**src/rtl/spi_pkg.sv**
```systemverilog
// -----------------------------------------------------------------------------
// spi_pkg
// Shared definitions for the SPI transfer queue:
//   - default data / bit-count widths (must match the SPI master)
//   - default queue depth and no-progress timeout
//   - transfer FSM state encoding
// -----------------------------------------------------------------------------
package spi_pkg;

  localparam int DEFAULT_REG_WIDTH     = 8;
  localparam int DEFAULT_COUNTER_WIDTH = $clog2(DEFAULT_REG_WIDTH);
  localparam int DEFAULT_DEPTH         = 4;
  localparam int DEFAULT_TIMEOUT       = 1024;

  // Transfer sequencing, one transfer in flight at a time.
  typedef enum logic [2:0] {
    ST_IDLE      = 3'd0,  // waiting for a request and RX space
    ST_START     = 3'd1,  // t_start pulse to the master
    ST_WAIT_LOW  = 3'd2,  // waiting for the master to assert cs
    ST_WAIT_HIGH = 3'd3,  // waiting for the master to release cs
    ST_CAPTURE   = 3'd4   // d_out is final, push it to the RX FIFO
  } state_t;

endpackage : spi_pkg

```
**src/rtl/spi_sync_fifo.sv**
```systemverilog
// -----------------------------------------------------------------------------
// spi_sync_fifo
// Single-clock first-word-fall-through FIFO. The head entry is always visible
// on pop_data while empty is low, so a consumer can look at it before popping.
//
// Parameters
//   WIDTH  entry width
//   DEPTH  number of entries; power of two, >= 2
// Ports
//   clk        in   1      clock, posedge
//   rst        in   1      asynchronous active-high reset (flushes pointers)
//   push       in   1      write push_data (ignored when full)
//   push_data  in   WIDTH  entry to write
//   pop        in   1      drop head entry (ignored when empty)
//   pop_data   out  WIDTH  head entry, valid while empty is low
//   full       out  1      no free entry
//   empty      out  1      no stored entry
// -----------------------------------------------------------------------------
module spi_sync_fifo #(
  parameter int WIDTH = 8,
  parameter int DEPTH = 4
) (
  input  logic             clk,
  input  logic             rst,
  input  logic             push,
  input  logic [WIDTH-1:0] push_data,
  input  logic             pop,
  output logic [WIDTH-1:0] pop_data,
  output logic             full,
  output logic             empty
);

  localparam int AW = $clog2(DEPTH);

  logic [WIDTH-1:0] mem [DEPTH];
  logic [AW:0]      wr_ptr_reg;
  logic [AW:0]      rd_ptr_reg;
  logic             push_en;
  logic             pop_en;

  // Pointers carry one extra wrap bit: equal pointers mean empty, equal
  // address bits with differing wrap bits mean full.
  assign full    = (wr_ptr_reg[AW] != rd_ptr_reg[AW]) &&
                   (wr_ptr_reg[AW-1:0] == rd_ptr_reg[AW-1:0]);
  assign empty   = (wr_ptr_reg == rd_ptr_reg);

  // A full FIFO refuses a push even when a pop happens in the same cycle.
  assign push_en = push && !full;
  assign pop_en  = pop && !empty;

  always_ff @(posedge clk or posedge rst) begin
    if (rst) begin
      wr_ptr_reg <= '0;
      rd_ptr_reg <= '0;
    end else begin
      if (push_en) wr_ptr_reg <= wr_ptr_reg + (AW+1)'(1);
      if (pop_en)  rd_ptr_reg <= rd_ptr_reg + (AW+1)'(1);
    end
  end

  // Storage is not reset; only entries between the pointers are meaningful.
  always_ff @(posedge clk) begin
    if (push_en) mem[wr_ptr_reg[AW-1:0]] <= push_data;
  end

  assign pop_data = mem[rd_ptr_reg[AW-1:0]];

endmodule : spi_sync_fifo

```
**src/rtl/spi_xfer_queue.sv**
```systemverilog
// -----------------------------------------------------------------------------
// spi_xfer_queue
// Request/response front end for the SPI master. Host requests (data + bit
// count) are queued in a TX FIFO and issued to the master one at a time. The
// end of a transfer is recognised from cs going low then high again, after
// which the master's receive register is queued in an RX FIFO for the host.
// Zero-size requests are discarded with a pulse on err_zero; a transfer that
// makes no progress for too long is abandoned with a pulse on err_tmo.
//
// Ports
//   sys_clk    in   1                clock, posedge
//   rst        in   1                asynchronous active-high reset
//   req_valid  in   1                host request valid
//   req_ready  out  1                TX FIFO has room
//   req_data   in   REG_WIDTH        byte to shift out
//   req_size   in   COUNTER_WIDTH+1  number of bits to transfer
//   rsp_valid  out  1                RX FIFO not empty
//   rsp_ready  in   1                host takes the response
//   rsp_data   out  REG_WIDTH        oldest received byte
//   t_start    out  1                one-cycle start pulse to the master
//   d_in       out  REG_WIDTH        transmit data to the master
//   t_size     out  COUNTER_WIDTH+1  transfer size to the master
//   d_out      in   REG_WIDTH        master receive register
//   cs         in   1                master chip select, active low
//   busy       out  1                a transfer is being handled
//   err_zero   out  1                pulse: zero-size request dropped
//   err_tmo    out  1                pulse: transfer timed out
// -----------------------------------------------------------------------------
module spi_xfer_queue
  import spi_pkg::*;
#(
  parameter int REG_WIDTH     = DEFAULT_REG_WIDTH,
  parameter int COUNTER_WIDTH = $clog2(REG_WIDTH),
  parameter int DEPTH         = DEFAULT_DEPTH,
  parameter int TIMEOUT       = DEFAULT_TIMEOUT
) (
  input  logic                     sys_clk,
  input  logic                     rst,
  input  logic                     req_valid,
  output logic                     req_ready,
  input  logic [REG_WIDTH-1:0]     req_data,
  input  logic [COUNTER_WIDTH:0]   req_size,
  output logic                     rsp_valid,
  input  logic                     rsp_ready,
  output logic [REG_WIDTH-1:0]     rsp_data,
  output logic                     t_start,
  output logic [REG_WIDTH-1:0]     d_in,
  output logic [COUNTER_WIDTH:0]   t_size,
  input  logic [REG_WIDTH-1:0]     d_out,
  input  logic                     cs,
  output logic                     busy,
  output logic                     err_zero,
  output logic                     err_tmo
);

  localparam int SW   = COUNTER_WIDTH + 1;
  localparam int TX_W = REG_WIDTH + SW;
  localparam int TW   = (TIMEOUT > 2) ? $clog2(TIMEOUT) : 1;
  // The timer gives up on the edge where it would step to TIMEOUT-1.
  localparam logic [TW-1:0] TMO_LAST = TW'(TIMEOUT - 2);

  // ---------------------------------------------------------------------------
  // FIFOs
  // ---------------------------------------------------------------------------
  logic [TX_W-1:0]      tx_head;
  logic                 tx_full;
  logic                 tx_empty;
  logic                 tx_pop;
  logic [REG_WIDTH-1:0] rx_head;
  logic                 rx_full;
  logic                 rx_empty;
  logic                 rx_push;

  spi_sync_fifo #(
    .WIDTH (TX_W),
    .DEPTH (DEPTH)
  ) u_tx_fifo (
    .clk       (sys_clk),
    .rst       (rst),
    .push      (req_valid),
    .push_data ({req_data, req_size}),
    .pop       (tx_pop),
    .pop_data  (tx_head),
    .full      (tx_full),
    .empty     (tx_empty)
  );

  spi_sync_fifo #(
    .WIDTH (REG_WIDTH),
    .DEPTH (DEPTH)
  ) u_rx_fifo (
    .clk       (sys_clk),
    .rst       (rst),
    .push      (rx_push),
    .push_data (d_out),
    .pop       (rsp_ready),
    .pop_data  (rx_head),
    .full      (rx_full),
    .empty     (rx_empty)
  );

  assign req_ready = !tx_full;
  assign rsp_valid = !rx_empty;
  // Storage is not reset, so hide the head entry while nothing is queued.
  assign rsp_data  = rx_empty ? '0 : rx_head;

  // ---------------------------------------------------------------------------
  // Issue decision
  // ---------------------------------------------------------------------------
  state_t                 state_reg;
  logic [TW-1:0]          timer_reg;
  logic [REG_WIDTH-1:0]   d_in_reg;
  logic [COUNTER_WIDTH:0] t_size_reg;
  logic                   t_start_reg;
  logic                   err_zero_reg;
  logic                   err_tmo_reg;

  logic [REG_WIDTH-1:0]   head_data;
  logic [COUNTER_WIDTH:0] head_size;
  logic                   head_zero;
  logic                   issue;
  logic                   drop;

  assign head_data = tx_head[TX_W-1:SW];
  assign head_size = tx_head[SW-1:0];
  assign head_zero = (head_size == '0);

  // A transfer only starts when its response is guaranteed a slot, so the
  // RX FIFO can never overflow. Zero-size requests are dropped regardless.
  assign issue   = (state_reg == ST_IDLE) && !tx_empty && !head_zero && !rx_full;
  assign drop    = (state_reg == ST_IDLE) && !tx_empty && head_zero;
  assign tx_pop  = issue || drop;
  assign rx_push = (state_reg == ST_CAPTURE);

  // ---------------------------------------------------------------------------
  // Transfer FSM with timer and registered master-side outputs
  // ---------------------------------------------------------------------------
  always_ff @(posedge sys_clk or posedge rst) begin
    if (rst) begin
      state_reg    <= ST_IDLE;
      timer_reg    <= '0;
      d_in_reg     <= '0;
      t_size_reg   <= '0;
      t_start_reg  <= 1'b0;
      err_zero_reg <= 1'b0;
      err_tmo_reg  <= 1'b0;
    end else begin
      t_start_reg  <= 1'b0;
      err_zero_reg <= drop;
      err_tmo_reg  <= 1'b0;

      case (state_reg)
        ST_IDLE: begin
          timer_reg <= '0;
          if (issue) begin
            d_in_reg    <= head_data;
            t_size_reg  <= head_size;
            t_start_reg <= 1'b1;
            state_reg   <= ST_START;
          end
        end

        ST_START: begin
          timer_reg <= '0;
          state_reg <= ST_WAIT_LOW;
        end

        ST_WAIT_LOW: begin
          if (!cs) begin
            timer_reg <= '0;
            state_reg <= ST_WAIT_HIGH;
          end else if (timer_reg == TMO_LAST) begin
            timer_reg   <= '0;
            err_tmo_reg <= 1'b1;
            state_reg   <= ST_IDLE;
          end else begin
            timer_reg <= timer_reg + TW'(1);
          end
        end

        ST_WAIT_HIGH: begin
          if (cs) begin
            timer_reg <= '0;
            state_reg <= ST_CAPTURE;
          end else if (timer_reg == TMO_LAST) begin
            timer_reg   <= '0;
            err_tmo_reg <= 1'b1;
            state_reg   <= ST_IDLE;
          end else begin
            timer_reg <= timer_reg + TW'(1);
          end
        end

        ST_CAPTURE: begin
          state_reg <= ST_IDLE;
        end

        default: begin
          timer_reg <= '0;
          state_reg <= ST_IDLE;
        end
      endcase
    end
  end

  assign t_start  = t_start_reg;
  assign d_in     = d_in_reg;
  assign t_size   = t_size_reg;
  assign busy     = (state_reg != ST_IDLE);
  assign err_zero = err_zero_reg;
  assign err_tmo  = err_tmo_reg;

endmodule : spi_xfer_queue

```
**config.mk**
```make
export PLATFORM = ihp-sg13g2
export DESIGN_NAME = spi_xfer_queue
export DESIGN_NICKNAME = d
export VERILOG_FILES = /design/src/rtl/spi_pkg.sv /design/src/rtl/spi_sync_fifo.sv /design/src/rtl/spi_xfer_queue.sv
export SDC_FILE = /design/constraint.sdc
export NUM_CORES = 1
export LEC_CHECK = 0
export BUFFER_PORTS_ARGS = -buffer_cell sg13g2_buf_2
export CORE_ASPECT_RATIO = 1.1
export CORE_MARGIN = 24
export CORE_UTILIZATION = 60
export DETAILED_ROUTE_END_ITERATION = 12
export GPL_TIMING_DRIVEN = 0
export HOLD_SLACK_MARGIN = 0.06
export MAX_ROUTING_LAYER = Metal4
export PLACE_DENSITY = 0.9
export SYNTH_ARGS = -nofsm -noshare
export SYNTH_HDL_FRONTEND = slang
export SYNTH_SLANG_ARGS = --single-unit
export TNS_END_PERCENT = 20
```
**constraint.sdc**
```tcl
create_clock -name sys_clk -period 3.35 [get_ports sys_clk]
set_input_delay 0.335 -clock sys_clk [delete_from_list [all_inputs] [get_ports sys_clk]]
set_output_delay 0.335 -clock sys_clk [all_outputs]
set_load 0.03 [all_outputs]
```
# == After elaboration in Yosys (flattened, before gate mapping) ==
# Memories as Yosys holds them, arrays and structs flattened.
# Cells that the tools add are included.
# word_totals
inputBits,25
word_cells,70
n_memories,2
ram_bits,80
register_bits,40
# op_classes
n_addsub,5
n_reduce_logical,20
eq_ne,12
mux,20
# mem_list
name,depth,word_bits,read_ports,rd_clocked_by_memory_dff,write_ports,line,source
u_tx_fifo.mem,4,12,1,0,1,spi_sync_fifo.sv:35,logic [WIDTH-1:0] mem [DEPTH];
u_rx_fifo.mem,4,8,1,0,1,spi_sync_fifo.sv:35,
# ops
op,n
10-bit 2-to-1 mux,3
10-bit one-hot mux with 3 select lines,1
3-bit by 1-bit adder with 3-bit output (second input constant),4
3-bit 2-to-1 mux,4
3-bit one-hot mux with 4 select lines,1
10-bit by 1-bit adder with 10-bit output (second input constant),1
10-bit equality test (second input constant),1
1-bit logical AND,10
1-bit 2-to-1 mux,9
8-bit 2-to-1 mux,1
3-bit by 2-bit equality test with 1-bit output (second input constant),2
3-bit equality test,2
1-bit logical NOT,5
2-bit equality test,2
4-bit logical NOT,1
3-bit by 1-bit equality test with 1-bit output (second input constant),1
3-bit equality test (second input constant),1
3-bit logical NOT,1
3-bit nonzero test,1
1-bit inequality test,2
2-bit inequality test (second input constant),1
1-bit one-hot mux with 2 select lines,1
2-bit AND reduction,1
1-bit logical OR,1

# == Longest topological paths before layout ==
# Gate-level depths: netlist of the first run.
# depth
ltp_word,7
depth_mapped,9
ltp_nobuf,5

# == Hierarchy ==
# A second synthesis of the first run with hierarchy kept.
# hier_totals
cells_unflattened,399
hier_area_um2,10084.4
# by_module_without_submodules
module,instances,cells_each,area_per_inst_um2
spi_sync_fifo (u_tx_fifo),1,158,4496.1
spi_sync_fifo (u_rx_fifo),1,118,3180.6
spi_xfer_queue,1,123,2407.7

# == Least setup slack after synthesis of the first run ==
# No wires, ideal clock.
# synth_path
path_kind,flip-flop to output port
start,register u_rx_fifo.rd_ptr_reg[0]
end,output port rsp_data[0]
stages_incl_launch_ff,5
t_arrival_ps,969
slack_ps,2046
t_required_ps,3015
cell_sequence,dfrbpq_1 -> buf_8 -> buf_1 -> mux4_1 -> and2_1
# synth_via
elab_chain_cells,2
elab_cells_between_ends,3
# synth_lines
item,line,source
start: declaration,spi_sync_fifo.sv:37,logic [AW:0] rd_ptr_reg;
start signal: assignment,spi_sync_fifo.sv:57,if (pop_en) rd_ptr_reg <= rd_ptr_reg + (AW+1)'(1);
memory read 4 x 8 bit or 3-bit equality test (tied branches),--,
8-bit 2-to-1 mux *,spi_xfer_queue.sv:105,assign rsp_data = rx_empty ? '0 : rx_head;
end: declaration,spi_xfer_queue.sv:45,"output logic [REG_WIDTH-1:0] rsp_data,"
# Every way passes the cells marked *; elsewhere a longest branch is shown, timed or not.

# == Worst setup path in the final report of the first run ==
# layout_path
start,register u_rx_fifo.rd_ptr_reg[0]
end,output port rsp_data[3]
# The elaborated chain is that of the path after synthesis.

==> results of run 1 <==
-- power groups by stage --
| stage | Clock, mW | Combinational [mW] | Sequential [mW] |
|---|---|---|---|
| after floorplan | 0 | 1.34 | 2.98 |
| after global placement | 0 | 1.72 | 2.96 |
| after detailed placement | 0 | 1.80 | 2.99 |
| after CTS | 1.15 | 1.83 | 2.98 |
| after global routing | 1.23 | 1.95 | 3.02 |
| final | 1.14 | 1.82 | 2.98 |
-- stage by stage --
stage | power (mW) | hold slack (ns) | instances
global placement | 4.68 | 0.278 | 512
floorplan | 4.32 | 0.268 | 462
global route | 6.20 | 0.0822 | 587
finish | 5.94 | 0.108 | 587
CTS | 5.96 | 0.0908 | 587
detailed placement | 4.79 | 0.286 | 530
-- metal layers --
| metal | vias to the layer above | part of all wire (%) | global-route usage (%) |
|---|---|---|---|
| Metal5 | - | 0 | - |
| Metal4 | 0 | 2.5 | 0.0572 |
| Metal3 | 63 | 39 | 10.7 |
| Metal2 | 1555 | 58 | 20.6 |
| Metal1 | 1786 | - | - |
-- worst max-delay path: cells and delay by family, from the launching register on --
kind                   cells  cell delay [ns]
muxes                      1             0.31
DFF                        1             0.19
and+or+nand+nor            1             0.09
buffers and inverters      4             0.65
-- layout make-up --
| type | instances | area, um2 | area share [%] |
|---|---|---|---|
| flip-flops and latches | 120 | 5880 | 49.0 |
| clock inverters | 8 | 43.5 | 0.363 |
| clock buffers | 49 | 856 | 7.13 |
| multi-input cells | 225 | 3590 | 29.9 |
| tie cells | 80 | 581 | 4.84 |
| repair buffers | 68 | 584 | 4.87 |
| inverters | 8 | 43.5 | 0.363 |
| plain buffers | 29 | 430 | 3.58 |
-- final timing paths --
check | end | depth (start not counted) | startpoint | slack (ns)
worst max-delay path | rsp_data[3] | 6 | u_rx_fifo.rd_ptr_reg[0] | 1.35
worst min-delay path | u_rx_fifo.rd_ptr_reg[0] | 3 | rsp_ready | 0.11
worst max register to register | d_in[7] | 8 | u_tx_fifo.rd_ptr_reg[0] | 1.67
worst min register to register | u_tx_fifo.rd_ptr_reg[2] | 1 | u_tx_fifo.rd_ptr_reg[2] | 0.30
max in group asynchronous | err_tmo | 5 | rst | 2.43
min in group asynchronous | u_tx_fifo.wr_ptr_reg[2] | 3 | rst | 0.35
-- synthesized netlist by cell type, types with 2 or more instances --
cell,number,area [um2]
a21o_1,3,38.1
a21oi_1,3,27.2
and2_1,14,127
buf_1,6,43.5
buf_2,6,54.4
buf_4,10,145
buf_8,6,142
dfrbpq_1,120,5880
inv_1,8,43.5
mux2_1,90,1630
mux4_1,20,762
nand2_1,12,87.1
nand3_1,9,81.6
nand4_1,6,65.3
nor2_1,18,131
nor2b_1,2,18.1
nor3_1,7,63.5
nor4_1,3,32.7
o21ai_1,2,18.1
xnor2_1,22,319
xor2_1,6,87.1
-- cell families (layout without fill, tap and decap cells) --
logic type	Yosys count	after routing
AO/OA/AOI/OAI	9	9
XOR/XNOR	28	28
buffers and inverters	37	162
flip-flops	120	120
multiplexers	110	110
other	1	80
AND/OR/NAND/NOR	78	78
==> flow_metrics.env, run 1 <==
export IMPL_status="finished, violations left"
export IMPL_violations="fanout limit"
export IMPL_design_portCount=51
export IMPL_muxShareOfSynthArea_pct=24.1
export IMPL_worst_pin_slew_ns=0.376
export IMPL_place_congestion=0.614
export IMPL_gr_total_overflow=0
export IMPL_die_h_um=183
export IMPL_insertedDiodeCount=0
export IMPL_syn_avg_cell_area_um2=26.0
export IMPL_fin_skew_ns=0.0102
export IMPL_slew_viol_final=0
export IMPL_end_kind="output port"
export IMPL_drive_above_1_share_pct=21.1
export IMPL_slowest_delay_ns=0.32
export IMPL_track_usage_pct=10.5
export IMPL_drt_initial_drc_count=129
export IMPL_setup_violations=0
export IMPL_crit_chain="buf_8, buf_1, buf_1, mux4_1, and2_1, buf_2"
export IMPL_fanout_violations=1
export IMPL_postCtsHoldBufs=0
export IMPL_post_place_ws_ns=1.66
export IMPL_yosys_area_share_simple_pct=6.95
export IMPL_synth_compound_area_share_pct=0.985
export IMPL_cts_root_buf="buf_4"
export IMPL_fmax_mhz=499
export IMPL_fin_ws_ns=1.35
export IMPL_synth_xor_area_share_pct=4.08
export IMPL_cp_required_ns=3.01
export IMPL_final_core_util_pct=74.2
export IMPL_synthCells=383
export IMPL_metal3_length_um=6640
export IMPL_synthToLayoutAreaGrowth_pct=20.7
export IMPL_mostFrequentLayoutCells="120 x dfrbpq_1, 90 x mux2_1, 80 x tiehi, 56 x buf_2, 43 x buf_4"
export IMPL_maxSlewHeadroom_pct=85.0
export IMPL_ant_nets=0
export IMPL_ys_types=31
export IMPL_hold_path_class="in -> reg"
export IMPL_metal2_length_um=9850
export IMPL_clock_sinks=120
export IMPL_grt_max_degree=17
export IMPL_crit_type="reg -> out"
export IMPL_cts_repair_resized=0
export IMPL_clk_latency_ns=0.43
export IMPL_cts_buffer_depth=3
export IMPL_maxCapViolCount=0
export IMPL_p_clk_share_pct=19.3
export IMPL_synth_comb_area_leader="multiplexers"
export IMPL_avgRoutedWirePerCell_um=28.8
export IMPL_grt_pass1_vias=3704
export IMPL_die_w_um=171
export IMPL_taps=0
export IMPL_period_share_pct=59.8
export IMPL_cp_data_arrival_time_ns=1.67
export IMPL_largest_register_ffs=48
export IMPL_io_buffers=50
export IMPL_synthFlopType="dfrbpq_1"
export IMPL_grt_pass1_wl_um=26500
export IMPL_netlist_area_um2=9950
export IMPL_leakagePower_nw=353
export IMPL_switching_share_pct=24.5
export IMPL_p_switching_mw=1.46
export IMPL_drtPass1Iterations=4
export IMPL_final_area_um2=12000
export IMPL_cts_tree="done"
export IMPL_coreArea_um2=16200
export IMPL_die_area_um2=31300
export IMPL_nets=606
export IMPL_rsz0062_at_grt="no"
export IMPL_ys_ff_latch=120
export IMPL_rows=35
export IMPL_hpwl_um=12100
export IMPL_wl_metal4_um=419
export IMPL_grt_antenna_before_repair=0
export IMPL_crit_fanout=8
export IMPL_ir_worst_vdd_mv=4.97
export IMPL_layout_commonest_cell="dfrbpq_1"
export IMPL_fin_crit_ns=2.00
export IMPL_power_frac_comb_pct=30.6
export IMPL_power_density_nw_per_um2=495
export IMPL_fillers=635
export IMPL_slowest_stage="buf_1"
export IMPL_seq_power_share_pct=50.1
export IMPL_cts_setup_buffers=0
export IMPL_initial_utilization_pct=61.4
export IMPL_start_kind="flop"
export IMPL_cp_common_cell="buf_1"
export IMPL_yosys_warnings=1
export IMPL_ctsHtreeMaxLevel=5
export IMPL_clk_pin_slew_ns=0.03
export IMPL_ys_seq_area_share_pct=59.1
export IMPL_totalWireLength_um=16900
export IMPL_via_per_inst=5.80
export IMPL_setup_tns_ns=0
export IMPL_dpl_cell_area_um2=11100
export IMPL_cts_buffers=49
export IMPL_vias=3404
export IMPL_p_int_mw=4.48
export IMPL_drc=0
export IMPL_hold_violations=0
No activity file was read; power rests on OpenSTA's default activity.
==> inputs of run 2 (changes only) <==
--- a/config.mk
+++ b/config.mk
@@ -5,15 +5,16 @@
 export SDC_FILE = /design/constraint.sdc
 export NUM_CORES = 1
 export LEC_CHECK = 0
+export ABC_AREA = 1
 export BUFFER_PORTS_ARGS = -buffer_cell sg13g2_buf_2
 export CORE_ASPECT_RATIO = 1.1
 export CORE_MARGIN = 24
-export CORE_UTILIZATION = 60
+export CORE_UTILIZATION = 59
 export DETAILED_ROUTE_END_ITERATION = 12
 export GPL_TIMING_DRIVEN = 0
 export HOLD_SLACK_MARGIN = 0.06
 export MAX_ROUTING_LAYER = Metal4
-export PLACE_DENSITY = 0.9
+export PLACE_DENSITY = 0.89
 export SYNTH_ARGS = -nofsm -noshare
 export SYNTH_HDL_FRONTEND = slang
 export SYNTH_SLANG_ARGS = --single-unit
==> constraint.sdc (replaced) <==
create_clock -name sys_clk -period 1.9 [get_ports sys_clk]
set_input_delay 0.19 -clock sys_clk [delete_from_list [all_inputs] [get_ports sys_clk]]
set_output_delay 0.19 -clock sys_clk [all_outputs]
set_load 0.03 [all_outputs]
==> flow_metrics.env, run 2 <==
export IMPL_muxShareOfSynthArea_pct=0
export IMPL_ctsHtreeMaxLevel=5
export IMPL_maxSlewHeadroom_pct=85.4
export IMPL_crit_type="reg -> out"
export IMPL_fanout_violations=1
export IMPL_power_total_mw=10.5
export IMPL_grt_pass1_wl_um=33200
export IMPL_synth_comb_area_leader="simple AND/OR/NAND/NOR gates"
export IMPL_layout_commonest_cell="dfrbpq_1"
export IMPL_crit_fanout=8
export IMPL_avgRoutedWirePerCell_um=24.6
export IMPL_drtPass1Iterations=4
export IMPL_cts_buffer_depth=3
export IMPL_yosys_area_top_type_share_pct=57.5
export IMPL_yosys_top_cells_count="120 x dfrbpq_1, 112 x nand2_1, 88 x o21ai_1"
export IMPL_maxCapViolCount=0
export IMPL_largest_register_ffs=48
export IMPL_initial_utilization_pct=61.7
export IMPL_die_h_um=186
export IMPL_drc=0
export IMPL_design_portCount=51
export IMPL_synthToLayoutAreaGrowth_pct=24.9
export IMPL_status="finished, violations left"
export IMPL_track_usage_pct=12.4
export IMPL_cp_required_ns=1.71
export IMPL_cp_data_arrival_time_ns=1.61
export IMPL_rsz0062_at_grt="no"
export IMPL_vias=4925
export IMPL_hpwl_um=15300
export IMPL_yosys_area_top_type="dfrbpq_1"
export IMPL_slew_viol_final=0
export IMPL_die_w_um=173
export IMPL_fmax_mhz=555
export IMPL_cts_root_buf="buf_4"
export IMPL_gr_total_overflow=0
export IMPL_cts_buffers=49
export IMPL_clk_latency_ns=0.43
export IMPL_start_kind="flop"
export IMPL_instances_no_fill=853
export IMPL_period_share_pct=94.9
export IMPL_io_buffers=50
export IMPL_yosys_warnings=1
export IMPL_setup_violations=0
export IMPL_ys_seq_area_share_pct=57.5
export IMPL_via_per_inst=5.77
export IMPL_synth_most_common_cell="dfrbpq_1"
export IMPL_clk_pin_slew_ns=0.04
export IMPL_power_density_nw_per_um2=820
export IMPL_synth_compound_area_share_pct=12.5
export IMPL_drive_above_1_share_pct=16.8
export IMPL_yosys_area_share_simple_pct=20.0
export IMPL_fin_skew_ns=0.00831
export IMPL_fin_crit_ns=1.80
export IMPL_final_area_um2=12800
export IMPL_crit_reg2reg_launch="u_tx_fifo.rd_ptr_reg[0]"
export IMPL_violations="fanout limit"
export IMPL_grt_antenna_before_repair=0
export IMPL_clock_sinks=120
export IMPL_fillers=654
export IMPL_synth_xor_area_share_pct=2.27
export IMPL_cts_tree="done"
export IMPL_mostFrequentLayoutCells="120 x dfrbpq_1, 112 x nand2_1, 88 x o21ai_1, 80 x inv_1, 80 x tiehi"
export IMPL_synthFlopType="dfrbpq_1"
export IMPL_setup_tns_ns=0
export IMPL_end_kind="output port"
export IMPL_hold_violations=0
export IMPL_insertedDiodeCount=0
export IMPL_ant_nets=0
export IMPL_ys_ff_latch=120
export IMPL_syn_avg_cell_area_um2=16.7
export IMPL_place_congestion=0.619
export IMPL_rrSetupSlack_ns=0.14
export IMPL_synthCells=613
export IMPL_taps=0
export IMPL_ys_top_cells_by_area="dfrbpq_1 58%, nand2_1 8.0%, o21ai_1 7.8%"
export IMPL_worst_pin_slew_ns=0.365
export IMPL_nets=872
export IMPL_crit_start="u_rx_fifo.rd_ptr_reg[0]"
export IMPL_ir_worst_vdd_mv=11.9
export IMPL_grt_pass1_vias=4992
export IMPL_final_core_util_pct=77.0
export IMPL_hold_path_class="in -> async"
export IMPL_netlist_area_um2=10200
export IMPL_coreArea_um2=16600
export IMPL_dpl_cell_area_um2=11500
export IMPL_die_area_um2=32300
export IMPL_dpl_cell_count=773
export IMPL_grt_max_degree=17
export IMPL_totalWireLength_um=21000
export IMPL_ys_types=29
export IMPL_rows=35
export IMPL_drt_initial_drc_count=325
export IMPL_leakagePower_nw=336
-- run 2: worst paths after layout --
path                                           endpoint  depth (start not counted)
worst min-delay path            u_rx_fifo.wr_ptr_reg[1]                          4
worst max register to register             state_reg[0]                         14
worst max-delay path                        rsp_data[6]                          8
worst min register to register      u_tx_fifo.mem[1][2]                          2
min in group sys_clk                u_tx_fifo.mem[1][2]                          2
max in group asynchronous                  state_reg[0]                          5
-- run 2: layer usage --
metal / vias up / track usage, % / wire length (um)
Metal1: 2488 / - / -
Metal2: 2227 / 25.9 / 12200
Metal3: 210 / 11.2 / 7430
Metal4: 0 / 0.393 / 1400
Metal5: - / - / 0
-- run 2: per-stage QoR --
| stage | setup slack (ns) | hold slack (ns) |
|---|---|---|
| 2_1_floorplan | 0.616 | 0.264 |
| 3_3_place_gp | 0.524 | 0.276 |
| 6_report | 0.0975 | 0.229 |
| 5_1_grt | 0.00000400 | 0.216 |
| 3_5_place_dp | 0.0687 | 0.280 |
| 4_1_cts | 0.0523 | 0.212 |
-- run 2: power by group --
part           switching (mW)  internal, mW
Combinational            2.05          1.28
Sequential              0.345          4.79
Clock                   0.754          1.26
-- run 2: final cells by class --
class	count	area (um2)	area share, %
clock inverters	8	43.5	0.341
repair buffers	104	1070	8.40
flip-flops and latches	120	5880	46.0
multi-input cells	391	3570	27.9
inverters	74	406	3.18
clock buffers	49	856	6.71
tie cells	80	581	4.55
plain buffers	27	365	2.86
-- run 2: repair_timing --
| item | in CTS | in global routing |
|---|---|---|
| hold buffers | 23 | 0 |
| setup endpoints to repair | 7 | 16 |
| gates resized for setup | 3 | 4 |
| pin swaps | 0 | 0 |
| setup buffers | 0 | 0 |
| hold endpoints to repair | 86 | 0 |
-- run 2: cells by family after synthesis --
kind of cell	count (synthesis)
other	1
DFF	120
AOI/OAI and AO/OA	131
and+or+nand+nor	244
xor gates and xnor gates	16
buffers and inverters	101
-- run 2: critical path: stages (launching register included) --
cell and delay (ns):
dfrbpq_1 0.21, buf_1 0.13, buf_4 0.15, buf_1 0.12, buf_4 0.14, a21oi_1 0.11, a221oi_1 0.11, nor2_1 0.08
buf_2 0.14
==> inputs of run 3 (changes only) <==
--- a/config.mk
+++ b/config.mk
@@ -15,6 +15,7 @@
 export HOLD_SLACK_MARGIN = 0.06
 export MAX_ROUTING_LAYER = Metal4
 export PLACE_DENSITY = 0.89
+export SETUP_SLACK_MARGIN = 0.3
 export SYNTH_ARGS = -nofsm -noshare
 export SYNTH_HDL_FRONTEND = slang
 export SYNTH_SLANG_ARGS = --single-unit
==> flow_metrics.env, run 3 (synthesized netlist as in run 2, its figures left out) <==
export IMPL_fin_skew_ns=0.0185
export IMPL_rsz0062_at_grt="yes"
export IMPL_switching_share_pct=30.2
export IMPL_ir_worst_vdd_mv=14.4
export IMPL_maxSlewHeadroom_pct=86.7
export IMPL_clk_pin_slew_ns=0.04
export IMPL_power_density_nw_per_um2=826
export IMPL_totalWireLength_um=22200
export IMPL_cp_top_family="simple AND/OR/NAND/NOR gates"
export IMPL_fmax_mhz=606
export IMPL_post_place_ws_ns=0.0687
export IMPL_metal3_length_um=7790
export IMPL_nets=883
export IMPL_cp_data_arrival_time_ns=1.95
export IMPL_layout_commonest_cell="dfrbpq_1"
export IMPL_crit_type="reg -> reg"
export IMPL_slowest_delay_ns=0.32
export IMPL_slew_viol_final=0
export IMPL_io_buffers=50
export IMPL_fin_ws_ns=0.249
export IMPL_avgRoutedWirePerCell_um=25.7
export IMPL_synthToLayoutAreaGrowth_pct=27.1
export IMPL_clk_latency_ns=0.43
export IMPL_start_kind="flop"
export IMPL_critical_path_buf_inv_count=3
export IMPL_fanout_violations=1
export IMPL_hold_violations=0
export IMPL_design_portCount=51
export IMPL_taps=0
export IMPL_grt_pass1_wl_um=34300
export IMPL_violations="fanout limit"
export IMPL_leakagePower_nw=329
export IMPL_end_kind="flop"
export IMPL_cts_root_buf="buf_4"
export IMPL_setup_tns_ns=0
export IMPL_die_w_um=173
export IMPL_die_area_um2=32300
export IMPL_period_share_pct=86.9
export IMPL_wl_metal4_um=1890
export IMPL_seq_power_share_pct=47.9
export IMPL_metal2_length_um=12500
export IMPL_crit_fanout=8
export IMPL_drt_initial_drc_count=323
export IMPL_fillers=633
export IMPL_hpwl_um=15300
export IMPL_slowest_stage="nor3_2"
export IMPL_cp_required_ns=2.20
export IMPL_largest_register_ffs=48
export IMPL_fin_crit_ns=1.65
export IMPL_clock_sinks=120
export IMPL_cts_tree="done"
export IMPL_maxCapViolCount=0
export IMPL_setup_violations=0
export IMPL_status="finished, violations left"
export IMPL_ctsHtreeMaxLevel=5
export IMPL_cts_buffer_depth=3
export IMPL_mostFrequentLayoutCells="120 x dfrbpq_1, 110 x nand2_1, 88 x o21ai_1, 80 x tiehi, 79 x inv_1"
export IMPL_die_h_um=186
export IMPL_grt_pass1_vias=5090
export IMPL_p_switching_mw=3.24
export IMPL_rows=35
export IMPL_p_int_mw=7.49
export IMPL_drive_above_1_share_pct=18.4
export IMPL_gr_total_overflow=0
export IMPL_p_clk_share_pct=18.8
export IMPL_ant_nets=0
export IMPL_coreArea_um2=16600
export IMPL_cts_buffers=49
export IMPL_vias=5115
export IMPL_hold_path_class="in -> async"
export IMPL_drtPass1Iterations=5
export IMPL_via_per_inst=5.92
export IMPL_crit_chain="buf_4, xnor2_1, nand3b_1, nand2_2, nor3_2, buf_8, buf_1, nand2_1, o21ai_1"
export IMPL_initial_utilization_pct=61.7
export IMPL_power_frac_comb_pct=33.3
export IMPL_worst_pin_slew_ns=0.333
export IMPL_grt_max_degree=17
export IMPL_insertedDiodeCount=0
export IMPL_drc=0
export IMPL_grt_antenna_before_repair=0
export IMPL_track_usage_pct=12.8
export IMPL_place_congestion=0.619
[run 3: final timing paths]
| check | startpoint | endpoint | slack [ns] | depth (start not counted) |
|---|---|---|---|---|
| worst max register to register | u_rx_fifo.wr_ptr_reg[1] | u_rx_fifo.mem[2][6] | 0.25 | 9 |
| min in group sys_clk | u_tx_fifo.mem[3][0] | u_tx_fifo.mem[3][0] | 0.29 | 2 |
| worst min-delay path | rst | u_rx_fifo.wr_ptr_reg[1] | 0.22 | 4 |
| worst max-delay path | u_rx_fifo.wr_ptr_reg[1] | u_rx_fifo.mem[2][6] | 0.25 | 9 |
| worst min register to register | u_tx_fifo.mem[3][0] | u_tx_fifo.mem[3][0] | 0.29 | 2 |
| max in group asynchronous | rst | state_reg[0] | 1.28 | 5 |
[run 3: area by class of cell]
cell class / count / area, um2 / share of cell area (%)
clock buffers: 49 / 856 / 6.59
tie cells: 80 / 581 / 4.47
inverters: 74 / 408 / 3.14
plain buffers: 27 / 397 / 3.06
clock inverters: 8 / 43.5 / 0.335
repair buffers: 115 / 1240 / 9.59
multi-input cells: 391 / 3580 / 27.5
flip-flops and latches: 120 / 5880 / 45.3
[run 3: through the flow]
| stage | util, % | hold WS [ns] | power (mW) | cell area [um2] | std cells |
|---|---|---|---|---|---|
| 2_1_floorplan | - | 0.264 | 7.28 | 10800 | 692 |
| 4_1_cts | 77.6 | 0.212 | 10.6 | 12900 | 856 |
| 6_report | 78.3 | 0.219 | 10.7 | 13000 | 864 |
| 3_5_place_dp | 69.2 | 0.280 | 8.37 | 11500 | 773 |
| 5_1_grt | 78.3 | 0.200 | 11.3 | 13000 | 864 |
| 3_3_place_gp | 67.8 | 0.276 | 8.05 | 11200 | 742 |
[run 3: worst register-to-register path, stage by stage, from the launching register on]
cell and delay (ns):
dfrbpq_1 0.21, buf_4 0.13, xnor2_1 0.09, nand3b_1 0.10, nand2_2 0.17, nor3_2 0.32, buf_8 0.16, buf_1 0.20
nand2_1 0.09, o21ai_1 0.06
[run 3: repair_timing]
item / CTS / global route
setup buffers: 3 / 8
gates resized for setup: 17 / 10
endpoints found under the hold margin: 86 / 0
pin swaps: 2 / 2
setup endpoints to repair: 29 / 47
hold buffers: 23 / 0
[run 3: power by group through the flow]
stage          clock (mW)  combinational, mW  sequential, mW
6_report             2.02               3.57            5.14
5_1_grt              2.16               3.90            5.20
4_1_cts              2.02               3.42            5.12
3_5_place_dp            0               3.22            5.14
3_3_place_gp            0               2.94            5.10
2_1_floorplan           0               2.13            5.16
[run 3: per-layer routing]
layer	vias to the layer above	share of wire (%)	track usage (%)
Metal5	-	0	-
Metal1	2507	-	-
Metal2	2337	56	26.6
Metal4	0	8.5	0.787
Metal3	271	35	11.5
